[config.mk]
export PLATFORM = asap7
export DESIGN_NAME = uart_cmd_decoder
export DESIGN_NICKNAME = d
export VERILOG_FILES = /design/src/rtl/uart_cmd_decoder.sv
export SDC_FILE = /design/constraint.sdc
export NUM_CORES = 1
export LEC_CHECK = 0
export ABC_CLOCK_PERIOD_IN_PS = 230
export BUFFER_PORTS_ARGS = -buffer_cell BUFx2_ASAP7_75t_R
export CELL_PAD_IN_SITES_DETAIL_PLACEMENT = 0
export CELL_PAD_IN_SITES_GLOBAL_PLACEMENT = 1
export CORE_UTILIZATION = 48
export CORNER = BC
export CTS_BUF_LIST = BUFx4_ASAP7_75t_R BUFx8_ASAP7_75t_R BUFx16f_ASAP7_75t_R
export CTS_CLUSTER_DIAMETER = 10
export DETAILED_ROUTE_END_ITERATION = 8
export PLACE_DENSITY_LB_ADDON = 0.1
export SYNTH_ARGS = -nofsm -noshare
export SYNTH_HDL_FRONTEND = slang
export SYNTH_SLANG_ARGS = --single-unit
[constraint.sdc]
# times in ps, capacitances in fF
create_clock -name clk_in -period 230 [get_ports clk_in]
set_input_delay 23 -clock clk_in [delete_from_list [all_inputs] [get_ports clk_in]]
set_output_delay 23 -clock clk_in [all_outputs]
set_load 2 [all_outputs]
[src/rtl/uart_cmd_decoder.sv]
//------------------------------------------------------------------------------
// Module      : uart_cmd_decoder
// Description : Assembles SYNC/CMD/ARG/CHK packets from a UART byte stream
//               and drives the Pong game control registers.
// Revision    : 1.0 - initial release
//------------------------------------------------------------------------------
`default_nettype none

module uart_cmd_decoder #(
    parameter logic [7:0] SYNC_BYTE    = 8'hA5,
    parameter logic [7:0] MAX_Y        = 8'd200,
    parameter logic [7:0] INIT_Y       = 8'd100,
    parameter int         TIMEOUT_CLKS = 17360
) (
    input  logic       clk_in,
    input  logic       rst_in,
    input  logic       data_valid,
    input  logic [7:0] data_byte_op,
    output logic [7:0] paddle1_y,
    output logic [7:0] paddle2_y,
    output logic       game_run,
    output logic       game_reset,
    output logic       cmd_ok,
    output logic       cmd_error
);

    localparam int          c_CNT_W    = 15;
    localparam logic [14:0] c_TMO_LAST = 15'(TIMEOUT_CLKS - 1);

    localparam logic [7:0] c_CMD_P1    = 8'h01;
    localparam logic [7:0] c_CMD_P2    = 8'h02;
    localparam logic [7:0] c_CMD_RUN   = 8'h03;
    localparam logic [7:0] c_CMD_RESET = 8'h04;

    typedef enum logic [1:0] {
        S_WAIT_SYNC = 2'd0,
        S_GET_CMD   = 2'd1,
        S_GET_ARG   = 2'd2,
        S_GET_CHK   = 2'd3
    } state_t;

    state_t               r_state;
    state_t               w_state_nxt;
    logic [c_CNT_W-1:0]   r_tmo_cnt;
    logic [c_CNT_W-1:0]   w_tmo_cnt_nxt;
    logic [7:0]           r_cmd;
    logic [7:0]           w_cmd_nxt;
    logic [7:0]           r_arg;
    logic [7:0]           w_arg_nxt;
    logic [7:0]           r_p1;
    logic [7:0]           w_p1_nxt;
    logic [7:0]           r_p2;
    logic [7:0]           w_p2_nxt;
    logic                 r_run;
    logic                 w_run_nxt;
    logic                 r_greset;
    logic                 w_greset_nxt;
    logic                 r_ok;
    logic                 w_ok_nxt;
    logic                 r_err;
    logic                 w_err_nxt;

    logic [7:0]           w_arg_clamped;
    logic                 w_chk_match;
    logic                 w_tmo_hit;

    assign w_arg_clamped = (r_arg > MAX_Y) ? MAX_Y : r_arg;
    assign w_chk_match   = (data_byte_op == (r_cmd ^ r_arg));
    assign w_tmo_hit     = (r_tmo_cnt == c_TMO_LAST);

    always_ff @(posedge clk_in) begin
        if (rst_in) begin
            r_state   <= S_WAIT_SYNC;
            r_tmo_cnt <= '0;
            r_cmd     <= '0;
            r_arg     <= '0;
            r_p1      <= INIT_Y;
            r_p2      <= INIT_Y;
            r_run     <= 1'b0;
            r_greset  <= 1'b0;
            r_ok      <= 1'b0;
            r_err     <= 1'b0;
        end else begin
            r_state   <= w_state_nxt;
            r_tmo_cnt <= w_tmo_cnt_nxt;
            r_cmd     <= w_cmd_nxt;
            r_arg     <= w_arg_nxt;
            r_p1      <= w_p1_nxt;
            r_p2      <= w_p2_nxt;
            r_run     <= w_run_nxt;
            r_greset  <= w_greset_nxt;
            r_ok      <= w_ok_nxt;
            r_err     <= w_err_nxt;
        end
    end

    always_comb begin
        w_state_nxt   = r_state;
        w_tmo_cnt_nxt = (r_state == S_WAIT_SYNC) ? '0 : r_tmo_cnt + 15'd1;
        w_cmd_nxt     = r_cmd;
        w_arg_nxt     = r_arg;
        w_p1_nxt      = r_p1;
        w_p2_nxt      = r_p2;
        w_run_nxt     = r_run;
        w_greset_nxt  = 1'b0;
        w_ok_nxt      = 1'b0;
        w_err_nxt     = 1'b0;

        case (r_state)
            S_WAIT_SYNC: begin
                if (data_valid && (data_byte_op == SYNC_BYTE)) begin
                    w_state_nxt   = S_GET_CMD;
                    w_tmo_cnt_nxt = '0;
                end
            end

            S_GET_CMD: begin
                if (data_valid) begin
                    w_cmd_nxt     = data_byte_op;
                    w_state_nxt   = S_GET_ARG;
                    w_tmo_cnt_nxt = '0;
                end else if (w_tmo_hit) begin
                    w_state_nxt   = S_WAIT_SYNC;
                    w_tmo_cnt_nxt = '0;
                    w_err_nxt     = 1'b1;
                end
            end

            S_GET_ARG: begin
                if (data_valid) begin
                    w_arg_nxt     = data_byte_op;
                    w_state_nxt   = S_GET_CHK;
                    w_tmo_cnt_nxt = '0;
                end else if (w_tmo_hit) begin
                    w_state_nxt   = S_WAIT_SYNC;
                    w_tmo_cnt_nxt = '0;
                    w_err_nxt     = 1'b1;
                end
            end

            S_GET_CHK: begin
                if (data_valid) begin
                    w_state_nxt   = S_WAIT_SYNC;
                    w_tmo_cnt_nxt = '0;
                    if (!w_chk_match) begin
                        w_err_nxt = 1'b1;
                    end else begin
                        // Unknown commands leave every control register untouched.
                        case (r_cmd)
                            c_CMD_P1: begin
                                w_p1_nxt = w_arg_clamped;
                                w_ok_nxt = 1'b1;
                            end
                            c_CMD_P2: begin
                                w_p2_nxt = w_arg_clamped;
                                w_ok_nxt = 1'b1;
                            end
                            c_CMD_RUN: begin
                                w_run_nxt = r_arg[0];
                                w_ok_nxt  = 1'b1;
                            end
                            c_CMD_RESET: begin
                                w_greset_nxt = 1'b1;
                                w_run_nxt    = 1'b0;
                                w_p1_nxt     = INIT_Y;
                                w_p2_nxt     = INIT_Y;
                                w_ok_nxt     = 1'b1;
                            end
                            default: begin
                                w_err_nxt = 1'b1;
                            end
                        endcase
                    end
                end else if (w_tmo_hit) begin
                    w_state_nxt   = S_WAIT_SYNC;
                    w_tmo_cnt_nxt = '0;
                    w_err_nxt     = 1'b1;
                end
            end

            default: begin
                w_state_nxt   = S_WAIT_SYNC;
                w_tmo_cnt_nxt = '0;
            end
        endcase
    end

    assign paddle1_y  = r_p1;
    assign paddle2_y  = r_p2;
    assign game_run   = r_run;
    assign game_reset = r_greset;
    assign cmd_ok     = r_ok;
    assign cmd_error  = r_err;

endmodule

`default_nettype wire
[asap7_excerpts/config.mk]
# Excerpt of asap7/config.mk
# A value set with ?= is a default, which the design's own settings replace.
export DONT_USE_CELLS          = *x1p*_ASAP7* *xp*_ASAP7*
export DONT_USE_CELLS          += SDF* ICG*
export PLACE_DENSITY ?= 0.60
export MIN_ROUTING_LAYER       ?= M2
export MIN_CLK_ROUTING_LAYER   ?= M4
export MAX_ROUTING_LAYER       ?= M7
[asap7_excerpts/tech.lef]
# Excerpt of asap7/lef/asap7_tech_1x_201209.lef
LAYER M1
  TYPE ROUTING ;
  DIRECTION VERTICAL ;
  PITCH 0.036 ;
  WIDTH 0.018 ;
END M1
LAYER M2
  TYPE ROUTING ;
  DIRECTION HORIZONTAL ;
  WIDTH 0.018 ;
  PITCH 0.045 0.036 ;
END M2
LAYER M3
  TYPE ROUTING ;
  DIRECTION VERTICAL ;
  PITCH 0.036 ;
  WIDTH 0.018 ;
END M3
LAYER M4
  TYPE ROUTING ;
  DIRECTION HORIZONTAL ;
  PITCH 0.048 ;
  WIDTH 0.024 ;
END M4
LAYER M5
  TYPE ROUTING ;
  DIRECTION VERTICAL ;
  PITCH 0.048 ;
  WIDTH 0.024 ;
END M5
LAYER M6
  TYPE ROUTING ;
  DIRECTION HORIZONTAL ;
  PITCH 0.064 ;
  WIDTH 0.032 ;
END M6
LAYER M7
  TYPE ROUTING ;
  DIRECTION VERTICAL ;
  PITCH 0.064 ;
  WIDTH 0.032 ;
  TYPE ROUTING ;
  DIRECTION VERTICAL ;
END M7
# Excerpt of asap7/lef/asap7sc7p5t_28_R_1x_220121a.lef
SITE asap7sc7p5t
  CLASS CORE ;
  SIZE 0.054 BY 0.270 ;
END asap7sc7p5t
[asap7_excerpts/setRC.tcl]
# Excerpt of asap7/setRC.tcl
# kohm/um and fF/um, for estimates until the routed wires are extracted.
set_layer_rc -layer M2 -resistance 4.62311E-02 -capacitance 1.84542E-01
set_layer_rc -layer M3 -resistance 3.63251E-02 -capacitance 1.53955E-01
set_layer_rc -layer M4 -resistance 2.03083E-02 -capacitance 1.89434E-01
set_layer_rc -layer M5 -resistance 1.93005E-02 -capacitance 1.71593E-01
set_layer_rc -layer M6 -resistance 1.18619E-02 -capacitance 1.76146E-01
set_layer_rc -layer M7 -resistance 1.25311E-02 -capacitance 1.47030E-01
set_wire_rc -signal -resistance 3.23151E-02 -capacitance 1.73323E-01
set_wire_rc -clock -resistance 5.13971E-02 -capacitance 1.44549E-01
[asap7_excerpts/cells.lib]
/* Parts of the Liberty data used for synthesis and timing (excerpt, values as in the source).
   Cells: for some kinds of gate, the type with the most instances after synthesis (run 1). Some
   cells of the worst setup path after layout (run 1) are included. Delay tables are given for some
   arcs of that path, cut to the rows and columns near its slews and loads. Where several tables fit
   an arc's edges, the slowest sets its delay; tables that set no delay on this path are left out.
   The other tables are samples, cut to their first index points. Units and nominal conditions, the
   same in each file, are given once. Everything else is left out. */
/* asap7/lib/NLDM/asap7sc7p5t_INVBUF_RVT_FF_nldm_220122.lib.gz */
library (asap7sc7p5t_INVBUF_RVT_FF_nldm_211120) {
  delay_model : table_lookup;
  capacitive_load_unit (1,ff);
  leakage_power_unit : "1pW";
  time_unit : "1ps";
  voltage_unit : "1V";
  nom_temperature : 0;
  nom_voltage : 0.77;
  operating_conditions (PVT_0P77V_0C) {
    process : 1;
    temperature : 0;
    voltage : 0.77;
  }
  cell (INVx1_ASAP7_75t_R) {
    area : 0.04374;
    leakage_power () {
      value : 32.6162;
    }
    pin (Y) {
      direction : output;
      function : "!A";
    }
    pin (A) {
      direction : input;
      capacitance : 0.683716;
    }
  }
}
/* asap7/lib/NLDM/asap7sc7p5t_OA_RVT_FF_nldm_211120.lib.gz */
library (asap7sc7p5t_OA_RVT_FF_nldm_211120) {
  lu_table_template (delay_template_7x7_x1) {
    variable_1 : input_net_transition;
    variable_2 : total_output_net_capacitance;
  }
  cell (OA211x2_ASAP7_75t_R) {
    area : 0.11664;
    leakage_power () {
      value : 109.87;
    }
    pin (Y) {
      direction : output;
      function : "(A1 * B * C) + (A2 * B * C)";
      timing () {
        related_pin : "B";
        timing_sense : positive_unate;
        timing_type : combinational;
        when : "(A1 * A2 * C)";
        cell_fall (delay_template_7x7_x1) {
          index_1 ("10, 20, 40");
          index_2 ("1.44, 2.88");
          values ( \
            "27.1545, 30.0301", \
            "30.2822, 33.1619", \
            "37.2423, 40.0897" \
          );
        }
      }
    }
    pin (A1) {
      direction : input;
      capacitance : 0.541166;
    }
    pin (A2) {
      direction : input;
      capacitance : 0.570419;
    }
    pin (B) {
      direction : input;
      capacitance : 0.437017;
    }
    pin (C) {
      direction : input;
      capacitance : 0.447261;
    }
  }
}
/* asap7/lib/NLDM/asap7sc7p5t_SIMPLE_RVT_FF_nldm_211120.lib.gz */
library (asap7sc7p5t_SIMPLE_RVT_FF_nldm_250407) {
  lu_table_template (delay_template_7x7) {
    variable_1 : input_net_transition;
    variable_2 : total_output_net_capacitance;
  }
  power_lut_template (power_template_7x7) {
    variable_1 : input_transition_time;
    variable_2 : total_output_net_capacitance;
  }
  cell (NAND2x1_ASAP7_75t_R) {
    area : 0.08748;
    cell_leakage_power : 73.0228;
    leakage_power () {
      value : 73.0228;
    }
    pin (Y) {
      direction : output;
      function : "(!A) + (!B)";
      internal_power () {
        related_pin : "B";
        rise_power (power_template_7x7) {
          index_1 ("5, 10, 20");
          index_2 ("0.72, 1.44, 2.88");
          values ( \
            "0.258992, 0.283162, 0.305277", \
            "0.236216, 0.257186, 0.281577", \
            "0.228164, 0.240709, 0.257539" \
          );
        }
      }
    }
    pin (A) {
      direction : input;
      capacitance : 1.07898;
    }
    pin (B) {
      direction : input;
      capacitance : 1.08055;
    }
  }
  cell (NOR2x1_ASAP7_75t_R) {
    area : 0.08748;
    cell_leakage_power : 45.8729;
    leakage_power () {
      value : 45.8729;
    }
    pin (Y) {
      direction : output;
      function : "(!A * !B)";
    }
    pin (A) {
      direction : input;
      capacitance : 1.08944;
    }
    pin (B) {
      direction : input;
      capacitance : 1.10419;
    }
  }
  cell (OR4x1_ASAP7_75t_R) {
    area : 0.10206;
    pin (Y) {
      direction : output;
      function : "(A) + (B) + (C) + (D)";
      timing () {
        related_pin : "C";
        timing_sense : positive_unate;
        timing_type : combinational;
        cell_fall (delay_template_7x7) {
          index_1 ("5, 10, 20");
          index_2 ("5.76, 11.52");
          values ( \
            "40.5182, 54.6336", \
            "41.4054, 55.5268", \
            "43.1719, 57.2928" \
          );
        }
      }
    }
    pin (A) {
      direction : input;
      capacitance : 0.65693;
    }
    pin (B) {
      direction : input;
      capacitance : 0.613645;
    }
    pin (C) {
      direction : input;
      capacitance : 0.612334;
    }
    pin (D) {
      direction : input;
      capacitance : 0.630443;
    }
  }
  cell (OR5x1_ASAP7_75t_R) {
    area : 0.11664;
    pin (Y) {
      direction : output;
      function : "(A) + (B) + (C) + (D) + (E)";
      timing () {
        related_pin : "B";
        timing_sense : positive_unate;
        timing_type : combinational;
        cell_fall (delay_template_7x7) {
          index_1 ("40, 80, 160");
          index_2 ("0.72, 1.44, 2.88");
          values ( \
            "34.6986, 37.9151, 43.0967", \
            "40.9411, 44.2135, 49.5397", \
            "51.028, 54.4637, 59.9284" \
          );
        }
      }
    }
    pin (A) {
      direction : input;
      capacitance : 0.56734;
    }
    pin (B) {
      direction : input;
      capacitance : 0.522478;
    }
    pin (C) {
      direction : input;
      capacitance : 0.520474;
    }
    pin (D) {
      direction : input;
      capacitance : 0.52088;
    }
    pin (E) {
      direction : input;
      capacitance : 0.561649;
    }
  }
  cell (XNOR2x2_ASAP7_75t_R) {
    area : 0.16038;
    pin (Y) {
      direction : output;
      function : "(A * B) + (!A * !B)";
      timing () {
        related_pin : "B";
        timing_sense : negative_unate;
        timing_type : combinational;
        when : "!A";
        cell_fall (delay_template_7x7) {
          index_1 ("5, 10, 20");
          index_2 ("1.44, 2.88");
          values ( \
            "24.56, 27.1547", \
            "25.7601, 28.3497", \
            "27.6704, 30.2613" \
          );
        }
      }
    }
    pin (A) {
      direction : input;
      capacitance : 1.08224;
    }
    pin (B) {
      direction : input;
      capacitance : 1.01434;
    }
  }
  cell (XOR2x2_ASAP7_75t_R) {
    area : 0.16038;
    pin (Y) {
      direction : output;
      function : "(A * !B) + (!A * B)";
      timing () {
        related_pin : "B";
        timing_sense : non_unate;
        timing_type : combinational;
        cell_rise (delay_template_7x7) {
          index_1 ("20, 40, 80");
          index_2 ("1.44, 2.88, 5.76");
          values ( \
            "28.3523, 30.9757, 35.4471", \
            "32.7811, 35.3928, 39.8584", \
            "39.2371, 41.8523, 46.3264" \
          );
        }
      }
    }
    pin (A) {
      direction : input;
      capacitance : 0.995826;
    }
    pin (B) {
      direction : input;
      capacitance : 1.08174;
    }
  }
}
/* asap7/lib/NLDM/asap7sc7p5t_SEQ_RVT_FF_nldm_220123.lib */
library (asap7sc7p5t_SEQ_RVT_FF_nldm_220123) {
  lu_table_template (delay_template_7x7) {
    variable_1 : input_net_transition;
    variable_2 : total_output_net_capacitance;
  }
  power_lut_template (passive_power_template_7x1) {
    variable_1 : input_transition_time;
  }
  cell (DFFHQNx1_ASAP7_75t_R) {
    area : 0.2916;
    leakage_power () {
      value : 150.698;
    }
    pin (QN) {
      direction : output;
      function : "IQN";
      timing () {
        related_pin : "CLK";
        timing_sense : non_unate;
        timing_type : rising_edge;
        cell_rise (delay_template_7x7) {
          index_1 ("20, 40");
          index_2 ("0.72, 1.44, 2.88, 5.76");
          values ( \
            "37.8917, 41.225, 46.6707, 55.7888", \
            "41.5975, 44.9369, 50.3807, 59.4977" \
          );
        }
      }
    }
    pin (CLK) {
      direction : input;
      capacitance : 0.52201;
      internal_power () {
        when : "(!D * !QN)";
        fall_power (passive_power_template_7x1) {
          index_1 ("5, 10, 20");
          values ( \
            "0.729938, 0.724046, 0.718802" \
          );
        }
      }
    }
    pin (D) {
      direction : input;
      capacitance : 0.62135;
    }
    ff (IQN,IQNN) {
      clocked_on : "CLK";
      next_state : "!D";
    }
  }
}
# Word-level counts from Yosys, hierarchy flattened
# Cells that the tools add are included.
dict set report totals {
  wordCells 64
  latchBits 0
  mem_count 0
  register_bits 53
  mem_bits_rw 0
  out_inout_bits 20
  romBits 0
  in_bits 11
}
dict set report classes {
  multipliers 0
  n_bitwise 4
  n_shift 0
  div_mod_pow 0
  n_addsub 1
  n_reduce_logical 14
  mux 23
  magnitude_cmp 1
  eq_ne 11
}
# op n
set ops {}
lappend ops {{$mux 15} 4}
lappend ops {{$pmux 8 s2} 2}
lappend ops {{$pmux 15 s2} 1}
lappend ops {{$eq 8x2->1 const B} 2}
lappend ops {{$add 15x1->15 const B} 1}
lappend ops {{$eq 15x15->1 const B} 1}
lappend ops {{$reduce_and 4->1} 3}
lappend ops {{$mux 2} 5}
lappend ops {{$eq 8x1->1 const B} 1}
lappend ops {{$eq 8x3->1 const B} 1}
lappend ops {{$eq 8x8->1} 1}
lappend ops {{$eq 8x8->1 const B} 1}
lappend ops {{$gt 8x8->1 const B} 1}
lappend ops {{$mux 8} 1}
lappend ops {{$pmux 2 s4} 1}
lappend ops {{$reduce_or 4->1} 2}
lappend ops {{$xor 8x8->8} 1}
lappend ops {{$mux 1} 7}
lappend ops {{$reduce_bool 2->1} 3}
lappend ops {{$eq 2x2->1 const B} 2}
lappend ops {{$pmux 1 s2} 2}
lappend ops {{$reduce_and 2->1} 2}
lappend ops {{$not 1->1} 3}
lappend ops {{$reduce_or 3->1} 1}
lappend ops {{5 further kinds} 5}

# Longest topological paths before layout
# Gate-level depths: netlist (run 1).
dict set report logic_depth {
  word_depth 6
  depth_mapped 8
  depth_no_buf 5
}

# Least setup slack after synthesis (run 1)
# No wires, ideal clock.
dict set report synth_timing {
  path_kind {reg2reg}
  start {register r_tmo_cnt[0]}
  end {register r_tmo_cnt[14]}
  path_stages_with_launch 6
  synth_period_minus_slack_ps 211.8
  t_arrival_ps 196.8
  setup_slack_ps 18.2
  setup_ps 15.0
  cell_sequence {DFFHQNx1 > OR5x1 > OR4x1 > OR4x1 > XOR2x2 > AND2x2}
}
dict set report synth_via {
  elab_chain_len 5
}
# item line_no
set synth_rtl {}
lappend synth_rtl {{start, declared} 44} ;# logic [c_CNT_W-1:0] r_tmo_cnt;
lappend synth_rtl {{start signal, assigned} 85} ;# r_tmo_cnt <= w_tmo_cnt_nxt;
lappend synth_rtl {{$add 15x1->15} 99} ;# w_tmo_cnt_nxt = (r_state == S_WAIT_SYNC) ? '0 : r_tmo_cnt + 15'd1;
lappend synth_rtl {{$mux 15} 99}
lappend synth_rtl {{$mux 15} {122, 134, 174}}
lappend synth_rtl {{$mux 15} 118} ;# if (data_valid) begin
lappend synth_rtl {{$pmux 15 s2 (*)} 109} ;# case (r_state)
# Mark *: on every way between the ends. The rest lies on a longest branch, timed or not.
# A chain may end at the register's enable or synchronous reset.

# Worst setup path after layout (run 1)
dict set report layout_timing {
  start {register r_cmd[5]}
  end {register r_err (netlist: cmd_error)}
}
dict set report layout_via {
  elab_chain_len 6
}
# item line_no
set layout_rtl {}
lappend layout_rtl {{start, declared} 46} ;# logic [7:0] r_cmd;
lappend layout_rtl {{start signal, assigned} 86} ;# r_cmd <= w_cmd_nxt;
lappend layout_rtl {{$eq 8x3->1, or another cell as far along} 149} ;# case (r_cmd)
lappend layout_rtl {{$reduce_or 4->1 (no source line)} -}
lappend layout_rtl {{$mux 1} 149}
lappend layout_rtl {{$mux 1 (*)} 145} ;# if (!w_chk_match) begin
lappend layout_rtl {{$mux 1 (*)} 142} ;# if (data_valid) begin
lappend layout_rtl {{$pmux 1 s2 (*)} 109}
lappend layout_rtl {{end signal, assigned} 93} ;# r_err <= w_err_nxt;
lappend layout_rtl {{end, declared} 60} ;# logic r_err;
# Marks and branches as above.

# Use of the excerpt's cells after synthesis (run 1)
# cell n area_um2
set synth_cells_by_type {}
lappend synth_cells_by_type {DFFHQNx1 53 15.455}
lappend synth_cells_by_type {INVx1 37 1.618}
lappend synth_cells_by_type {NAND2x1 33 2.887}
lappend synth_cells_by_type {OA211x2 19 2.216}
lappend synth_cells_by_type {NOR2x1 18 1.575}
lappend synth_cells_by_type {XOR2x2 14 2.245}
lappend synth_cells_by_type {OR4x1 14 1.429}
lappend synth_cells_by_type {XNOR2x2 12 1.925}
lappend synth_cells_by_type {OR5x1 5 0.583}
lappend synth_cells_by_type {{other types (19)} 120 13.807}
lappend synth_cells_by_type {total 325 43.740}

# Worst setup path after layout (run 1), arc by arc
# With extracted wires. A load is pins plus wire; the timer also models wire resistance, so a delay can differ from the table's value at that load.
dict set report layout_path_start {
  path_kind {reg2reg}
  launch_clk_at_ps 43.1
}
# cell pins edges wire_delay_in_ps in_slew_ps fanout load_cap_fF arc_delay_ps t_out_ps
set layout_path_arcs {}
lappend layout_path_arcs {DFFHQNx1 CLK->QN rise->rise 0.0 22.1 2 2.06 43.9 87.0}
lappend layout_path_arcs {XOR2x2 B->Y rise->rise 0.1 21.3 2 2.28 30.1 117.2}
lappend layout_path_arcs {XNOR2x2 B->Y rise->fall 0.2 11.7 2 1.45 26.1 143.5}
lappend layout_path_arcs {OR4x1 C->Y fall->fall 0.1 8.6 7 7.63 45.0 188.6}
lappend layout_path_arcs {OR5x1 B->Y fall->fall 0.5 46.1 1 1.33 38.3 227.5}
lappend layout_path_arcs {OA211x2 B->Y fall->fall 0.2 15.2 1 0.79 27.5 255.2}
dict set report layout_path_end {
  t_arrival_ps 255.2
  required_time_ps 273.6
  setup_slack_ps 18.4
}

==> results.py, run 1 <==
metrics = {
    "run_status": {
        "status": "completed",
    },
    "clock_tree": {
        "cts_resized": 0,
        "cts_post_setup_buffers_inserted": 0,
        "cts_tree": "built",
        "clockBufferDepth": 2,
        "cts_sinks": 53,
        "h-tree-depth": 2,
        "clk_pin_slew_worst_paths_ps": 22,
        "cts_root_buffer": "BUFx4",
        "cts_made_buffers": 5,
        "clock_latency_ps": 44,
    },
    "global_routing": {
        "grtUsageTotal_pct": 6.99,
        "grt_overflow": 0,
        "grt_pass1_wl_mm": 1.24,
        "grt_max_degree": 25,
        "grt_pass1_vias": 2688,
    },
    "logic_synthesis": {
        "synth_ff_type": "DFFHQNx1",
        "syn-cell-area_um2": 43.7,
        "async_flop_share_pct": 0,
        "ys_seq_elements": 53,
        "ys_warn_count": 1,
        "syn_avg_cell_area_um2": 0.135,
        "synth-seq-area-share_pct": 35.3,
        "synthCells": 325,
        "synth.distinct_cells": 28,
        "synth_nets": 336,
    },
    "flow_run": {
        "maxCapViolCount": 0,
    },
    "hold_path": {
        "worstHoldStart": "data_byte_op[0]",
        "hold_class": "primary input to flop",
    },
    "cells_and_area": {
        "n_antenna_cell": 0,
        "seqCellArea_um2": 15.5,
        "area_growth_syn_to_layout_pct": 14.7,
        "most-common-layout-cells": "53 x DFFHQNx1, 37 x INVx1, 33 x NAND2x1",
        "drive_gt1_share_pct": 40.0,
        "fillers": 478,
        "multiInputGateArea_um2": 25.1,
        "layout_commonest_cell": "DFFHQNx1",
        "layout.nets": 385,
        "postLayoutCellArea_um2": 50.2,
    },
    "sta": {
        "finalCritPeriodShare_pct": 92.0,
        "rsz0062_at_grt": "no",
        "hold_viol_final": 0,
        "skew_ps": 2.97,
        "fin_crit_ps": 212,
        "fmax_ghz": 4.73,
        "tns_ps": 0,
        "slew_viol_final": 0,
        "timing.hold.ws_ps": 1.97,
        "max_slew_margin_pct": 81.8,
        "setup_viol": 0,
        "worst_slew_pin_slew_ps": 58.3,
    },
    "floorplanning": {
        "core_area_um2": 89.8,
        "start_util_pct": 48.7,
        "io-pin-count": 31,
        "rows": 35,
        "dieArea_um2": 133,
        "die_h_um": 11.5,
        "fp.dieW_um": 11.5,
    },
    "place": {
        "post-dp-hpwl_um": 586,
        "placed_area_um2": 48.8,
        "gp_congestion": 0.509,
        "portBuffers": 30,
    },
    "worst_setup_path": {
        "crit_slowest_cell": "OR4x1",
        "r2r_setup_slack_ps": 18,
        "reg2reg_depth": 5,
        "cp_data_required_time_ps": 274,
        "path_cells": "XOR2x2 -> XNOR2x2 -> OR4x1 -> OR5x1 -> OA211x2",
        "cp.arrival_ps": 255,
        "r2r-end": "cmd_error$_SDFF_PP0_",
        "critical_path_class": "flop to flop",
        "endpoint": "cmd_error$_SDFF_PP0_",
        "critPathMaxStageDelay_ps": 45,
        "crit_path_start": "r_cmd[5]$_SDFFE_PP0P_",
        "crit_path_max_fanout": 7,
        "start_kind": "flop",
        "rr_startpoint": "r_cmd[5]$_SDFFE_PP0P_",
        "end_kind": "flop",
    },
    "routing": {
        "final_antenna_net_count": 0,
        "drt-total-wl_um": 743,
        "vias": 2848,
        "drcViolationCount": 0,
        "first_pass_iters": 2,
        "wl_per_cell_um": 1.67,
        "drt-initial-drc-count": 70,
        "viasPerCell": 6.40,
    },
    "power_and_ir_drop": {
        "powerDensity_nw_per_um2": 12800,
        "power_leakage_nw": 33.7,
        "peakVddDrop_mv": 4.95,
    },
}
[per-stage QoR]
stage / util (%) / power (W) / setup slack (ps) / instances
3_3_place_gp: 54.3 / 0.000401 / 17.3 / 435
5_1_grt: 55.9 / 0.000658 / 12.8 / 445
6_report: 55.9 / 0.000643 / 18.4 / 445
2_1_floorplan: - / 0.000392 / 18.2 / 325
3_5_place_dp: 54.3 / 0.000401 / 16.0 / 435
4_1_cts: 55.8 / 0.000648 / 18.3 / 444
[metal layers]
layer	vias up	routed length [um]	track usage [%]
M7	-	0	0
M6	0	0	0
M5	0	16	1.60
M4	18	44	1.93
M3	83	351	13.6
M2	1550	331	17.0
M1	1197	-	-
[where the power goes]
group / internal, W / switching [W]
clock network: 0.000141 / 0.000115
logic: 0.0000189 / 0.0000230
registers: 0.000345 / 0.000000253
[critical path, delay by kind of cell (launching register included)]
family / cells / cell delay [ps]
compound gates: 1 / 27
xor+xnor: 2 / 56
flops: 1 / 44
simple gates: 2 / 83
[how the worst min path moves through the flow]
stage / endpoint / slack [ps] / cells past startpoint
global placement: r_state[0]$_SDFFE_PP0P_ / 41 / 2
global route: r_arg[0]$_SDFFE_PP0P_ / 0.3 / 2
finish: r_arg[0]$_SDFFE_PP0P_ / 2 / 2
detailed placement: r_state[0]$_SDFFE_PP0P_ / 41 / 2
CTS: r_arg[0]$_SDFFE_PP0P_ / 0.6 / 2
floorplan: r_arg[0]$_SDFFE_PP0P_ / 34 / 1
[final cells by class]
class                           count  area share (%)
Sequential cell                    53            30.8
Tap cell                           70            4.07
Multi-Input combinational cell    218            50.0
Clock buffer                        8            2.50
Inverter                           37            3.23
Timing Repair Buffer               59            9.36
[synthesized netlist by cell type (11+ instances only)]
| cell type | count | area [um^2] |
|---|---|---|
| XOR2x2 | 14 | 2.25 |
| DFFHQNx1 | 53 | 15.5 |
| INVx1 | 37 | 1.62 |
| NOR2x1 | 18 | 1.57 |
| OA211x2 | 19 | 2.22 |
| BUFx2 | 11 | 0.802 |
| XNOR2x2 | 12 | 1.92 |
| AO21x1 | 16 | 1.40 |
| NAND2x1 | 33 | 2.89 |
| OR4x1 | 14 | 1.43 |
| OA31x2 | 13 | 2.84 |
| AND2x2 | 11 | 0.962 |
| AND3x1 | 15 | 1.31 |
[state kept, by name, indices dropped and copies added, names as in the netlist]
signal,count
r_state,2
r_tmo_cnt,15
r_cmd,8
paddle2_y,8
cmd_error,1
game_reset,1
paddle1_y,8
r_arg,8
cmd_ok,1
game_run,1
[what timing repair did]
action / 4_1_cts / 5_1_grt
endpoints found under the setup margin: 0 / 0
hold endpoints to repair: 2 / 1
hold buffers: 1 / 1
[cell families after synthesis]
family	after synthesis	synth area share, %
xor+xnor	30	11.1
simple gates	123	26.5
compound gates	65	19.8
flops	53	35.3
buf+inv	54	7.27
Note: power is estimated with default switching activity, not from simulation.
==> run 2, diff against run 1 <==
Settings changed: ABC_AREA set to 1, CORE_UTILIZATION 48 to 47.
==> run 2 against run 1 <==
Against the previous run: clock-buffer cell count fell by 1; combinational power down 32%; die area up 1.1%; global-route usage fell by 0.45 points; wire length fell by 8.7%; largest cell class unchanged; total power shrank 13%; cell area down 3.9%.
==> results.py, run 2 <==
metrics = {
    "run_status": {
        "status": "completed",
    },
    "logic_synthesis": {
        "synth-seq-area-share_pct": 35.6,
        "synth_top_area_share_pct": 35.6,
        "ys_seq_elements": 53,
        "async_flop_share_pct": 0,
        "synth.largest_area_cell": "DFFHQNx1",
        "synth.top_cells.by_count": "61 x INVx1, 53 x DFFHQNx1, 35 x NAND2x1",
        "synth.area.top_cells": "DFFHQNx1 36%, NAND2x1 7.1%, AOI21x1 6.4%",
        "syn-cell-area_um2": 43.4,
        "synth_ff_type": "DFFHQNx1",
        "ys_warn_count": 1,
        "synth_nets": 353,
        "synthCells": 342,
        "synth.distinct_cells": 30,
        "synth.most_common_cell": "INVx1",
        "syn_avg_cell_area_um2": 0.127,
    },
    "routing": {
        "drcViolationCount": 0,
        "drt-total-wl_um": 678,
        "drt-initial-drc-count": 46,
        "vias": 2646,
        "wl_per_cell_um": 1.52,
        "first_pass_iters": 3,
        "final_antenna_net_count": 0,
        "viasPerCell": 5.92,
    },
    "sta": {
        "skew_ps": 4.40,
        "rsz0062_at_grt": "no",
        "finalCritPeriodShare_pct": 92.7,
        "timing.hold.ws_ps": 2.14,
        "fin_crit_ps": 213,
        "setup_viol": 0,
        "slew_viol_final": 0,
        "worst_slew_pin_slew_ps": 105,
        "max_slew_margin_pct": 67.3,
        "hold_viol_final": 0,
        "fmax_ghz": 4.69,
        "tns_ps": 0,
    },
    "floorplanning": {
        "rows": 35,
        "fp.dieW_um": 11.6,
        "die_h_um": 11.6,
        "core_area_um2": 90.3,
        "start_util_pct": 48.1,
        "io-pin-count": 31,
        "dieArea_um2": 135,
    },
    "clock_tree": {
        "cts_sinks": 53,
        "clk_pin_slew_worst_paths_ps": 24,
        "clock_latency_ps": 45,
        "cts_made_buffers": 5,
        "h-tree-depth": 2,
        "cts_root_buffer": "BUFx4",
        "cts_tree": "built",
        "clockBufferDepth": 2,
        "cts_resized": 0,
        "cts_hold_buf": 0,
        "cts_post_setup_buffers_inserted": 0,
    },
    "worst_setup_path": {
        "crit_path_max_fanout": 11,
        "critical_path_class": "flop to flop",
        "crit_slowest_cell": "DFFHQNx1",
        "cp_num_buf_inv": 0,
        "cp_data_required_time_ps": 262,
        "end_kind": "flop",
        "cp.arrival_ps": 246,
        "critPathMaxStageDelay_ps": 56,
        "path_cells": "XOR2x1 -> XOR2x1 -> NOR2x1 -> NAND2x2 -> NOR2x2 -> NAND2x2 -> OAI21x1 -> AOI21x1",
        "start_kind": "flop",
        "crit_family": "simple AND/OR/NAND/NOR gates",
    },
    "global_routing": {
        "grtUsageTotal_pct": 6.54,
        "grt_max_degree": 21,
        "grt_pass1_wl_mm": 1.16,
        "grt_pass1_vias": 2584,
        "grt_overflow": 0,
    },
    "cells_and_area": {
        "fillers": 529,
        "drive_gt1_share_pct": 28.9,
        "layout_commonest_cell": "INVx1",
        "layout.nets": 388,
        "top_register": "r_tmo_cnt",
        "area_growth_syn_to_layout_pct": 11.1,
        "n_antenna_cell": 0,
        "most-common-layout-cells": "61 x INVx1, 53 x DFFHQNx1, 35 x NAND2x1",
        "largest_reg_flops": 15,
        "instances_no_fill": 447,
    },
    "power_and_ir_drop": {
        "clkPwrFrac_pct": 33.6,
        "p_comb_share_pct": 5.0,
        "p_seq_share_pct": 61.4,
        "peakVddDrop_mv": 5.00,
        "switching_share_pct": 22.0,
        "power.internal_w": 0.000438,
        "power_leakage_nw": 31.8,
        "powerDensity_nw_per_um2": 11600,
        "power_switching_w": 0.000124,
    },
    "flow_run": {
        "maxCapViolCount": 0,
    },
    "place": {
        "place_inst": 440,
        "post-dp-hpwl_um": 544,
        "portBuffers": 30,
        "gp_congestion": 0.522,
    },
    "hold_path": {
        "hold_class": "primary input to flop",
    },
}
## run 2: changes by cell type after synthesis, sizes merged, moves of 7 or more
cell,previous run,this run
NOR2,18,26
OAI21,2,13
OR2,7,0
OR3,9,1
NAND3,1,14
AOI21,7,24
OR4,14,1
INV,37,70
NAND2,33,41
XNOR2,16,1
OA31,13,0
## run 2: cell type report
| type | count | area, um^2 | share of cell area (%) |
|---|---|---|---|
| Clock buffer | 7 | 0.787 | 1.63 |
| Tap cell | 70 | 2.04 | 4.23 |
| Sequential cell | 53 | 15.5 | 32.0 |
| Inverter | 70 | 3.27 | 6.77 |
| Timing Repair Buffer | 41 | 3.21 | 6.65 |
| Multi-Input combinational cell | 206 | 23.5 | 48.7 |
## run 2: worst paths after layout
kind                             from                         to  slack (ps)  cells after the start
min                        data_valid       cmd_error$_SDFF_PP0_           2                      3
max             r_cmd[2]$_SDFFE_PP0P_  paddle2_y[4]$_SDFFE_PP0P_          17                      8
min reg2reg  r_tmo_cnt[11]$_SDFF_PP0_   r_tmo_cnt[11]$_SDFF_PP0_          39                      1
max reg2reg     r_cmd[2]$_SDFFE_PP0P_  paddle2_y[4]$_SDFFE_PP0P_          17                      8
## run 2: metal layers
layer | track usage (%) | up-vias | wire length, um
M2 | 14.2 | 1424 | 283
M1 | - | 1126 | -
M4 | 1.57 | 25 | 22
M5 | 1.84 | 0 | 22
M7 | 0 | - | 0
M3 | 14.0 | 71 | 349
M6 | 0 | 0 | 0
## run 2: power by group through the flow
| stage | Sequential [W] | Clock [W] | Combinational [W] |
|---|---|---|---|
| after floorplan | 0.000359 | 0 | 0.0000203 |
| after global placement | 0.000359 | 0 | 0.0000286 |
| after detailed placement | 0.000359 | 0 | 0.0000284 |
| after CTS | 0.000345 | 0.000191 | 0.0000285 |
| after global routing | 0.000345 | 0.000200 | 0.0000297 |
| final | 0.000345 | 0.000188 | 0.0000283 |
## run 2: worst min-delay path: stages
cell	delay, ps
BUFx2	16
AOI21x1	12
AOI21x1	7
## run 2: kinds of logic after synthesis
group	share of synthesized area (%)
compound gates	18.1
xor+xnor	7.76
buf+inv	10.3
flops	35.6
simple gates	28.2
## run 2: metrics by stage
step                      power, W  setup slack, ps  area (um^2)  util, %
after floorplan           0.000379             28.4         43.4        -
after CTS                 0.000565             19.2         48.2     53.4
after global placement    0.000388             23.2         47.4     52.5
after detailed placement  0.000387             22.7         47.4     52.5
after global routing      0.000574             9.64         48.2     53.4
final                     0.000561             16.9         48.2     53.4
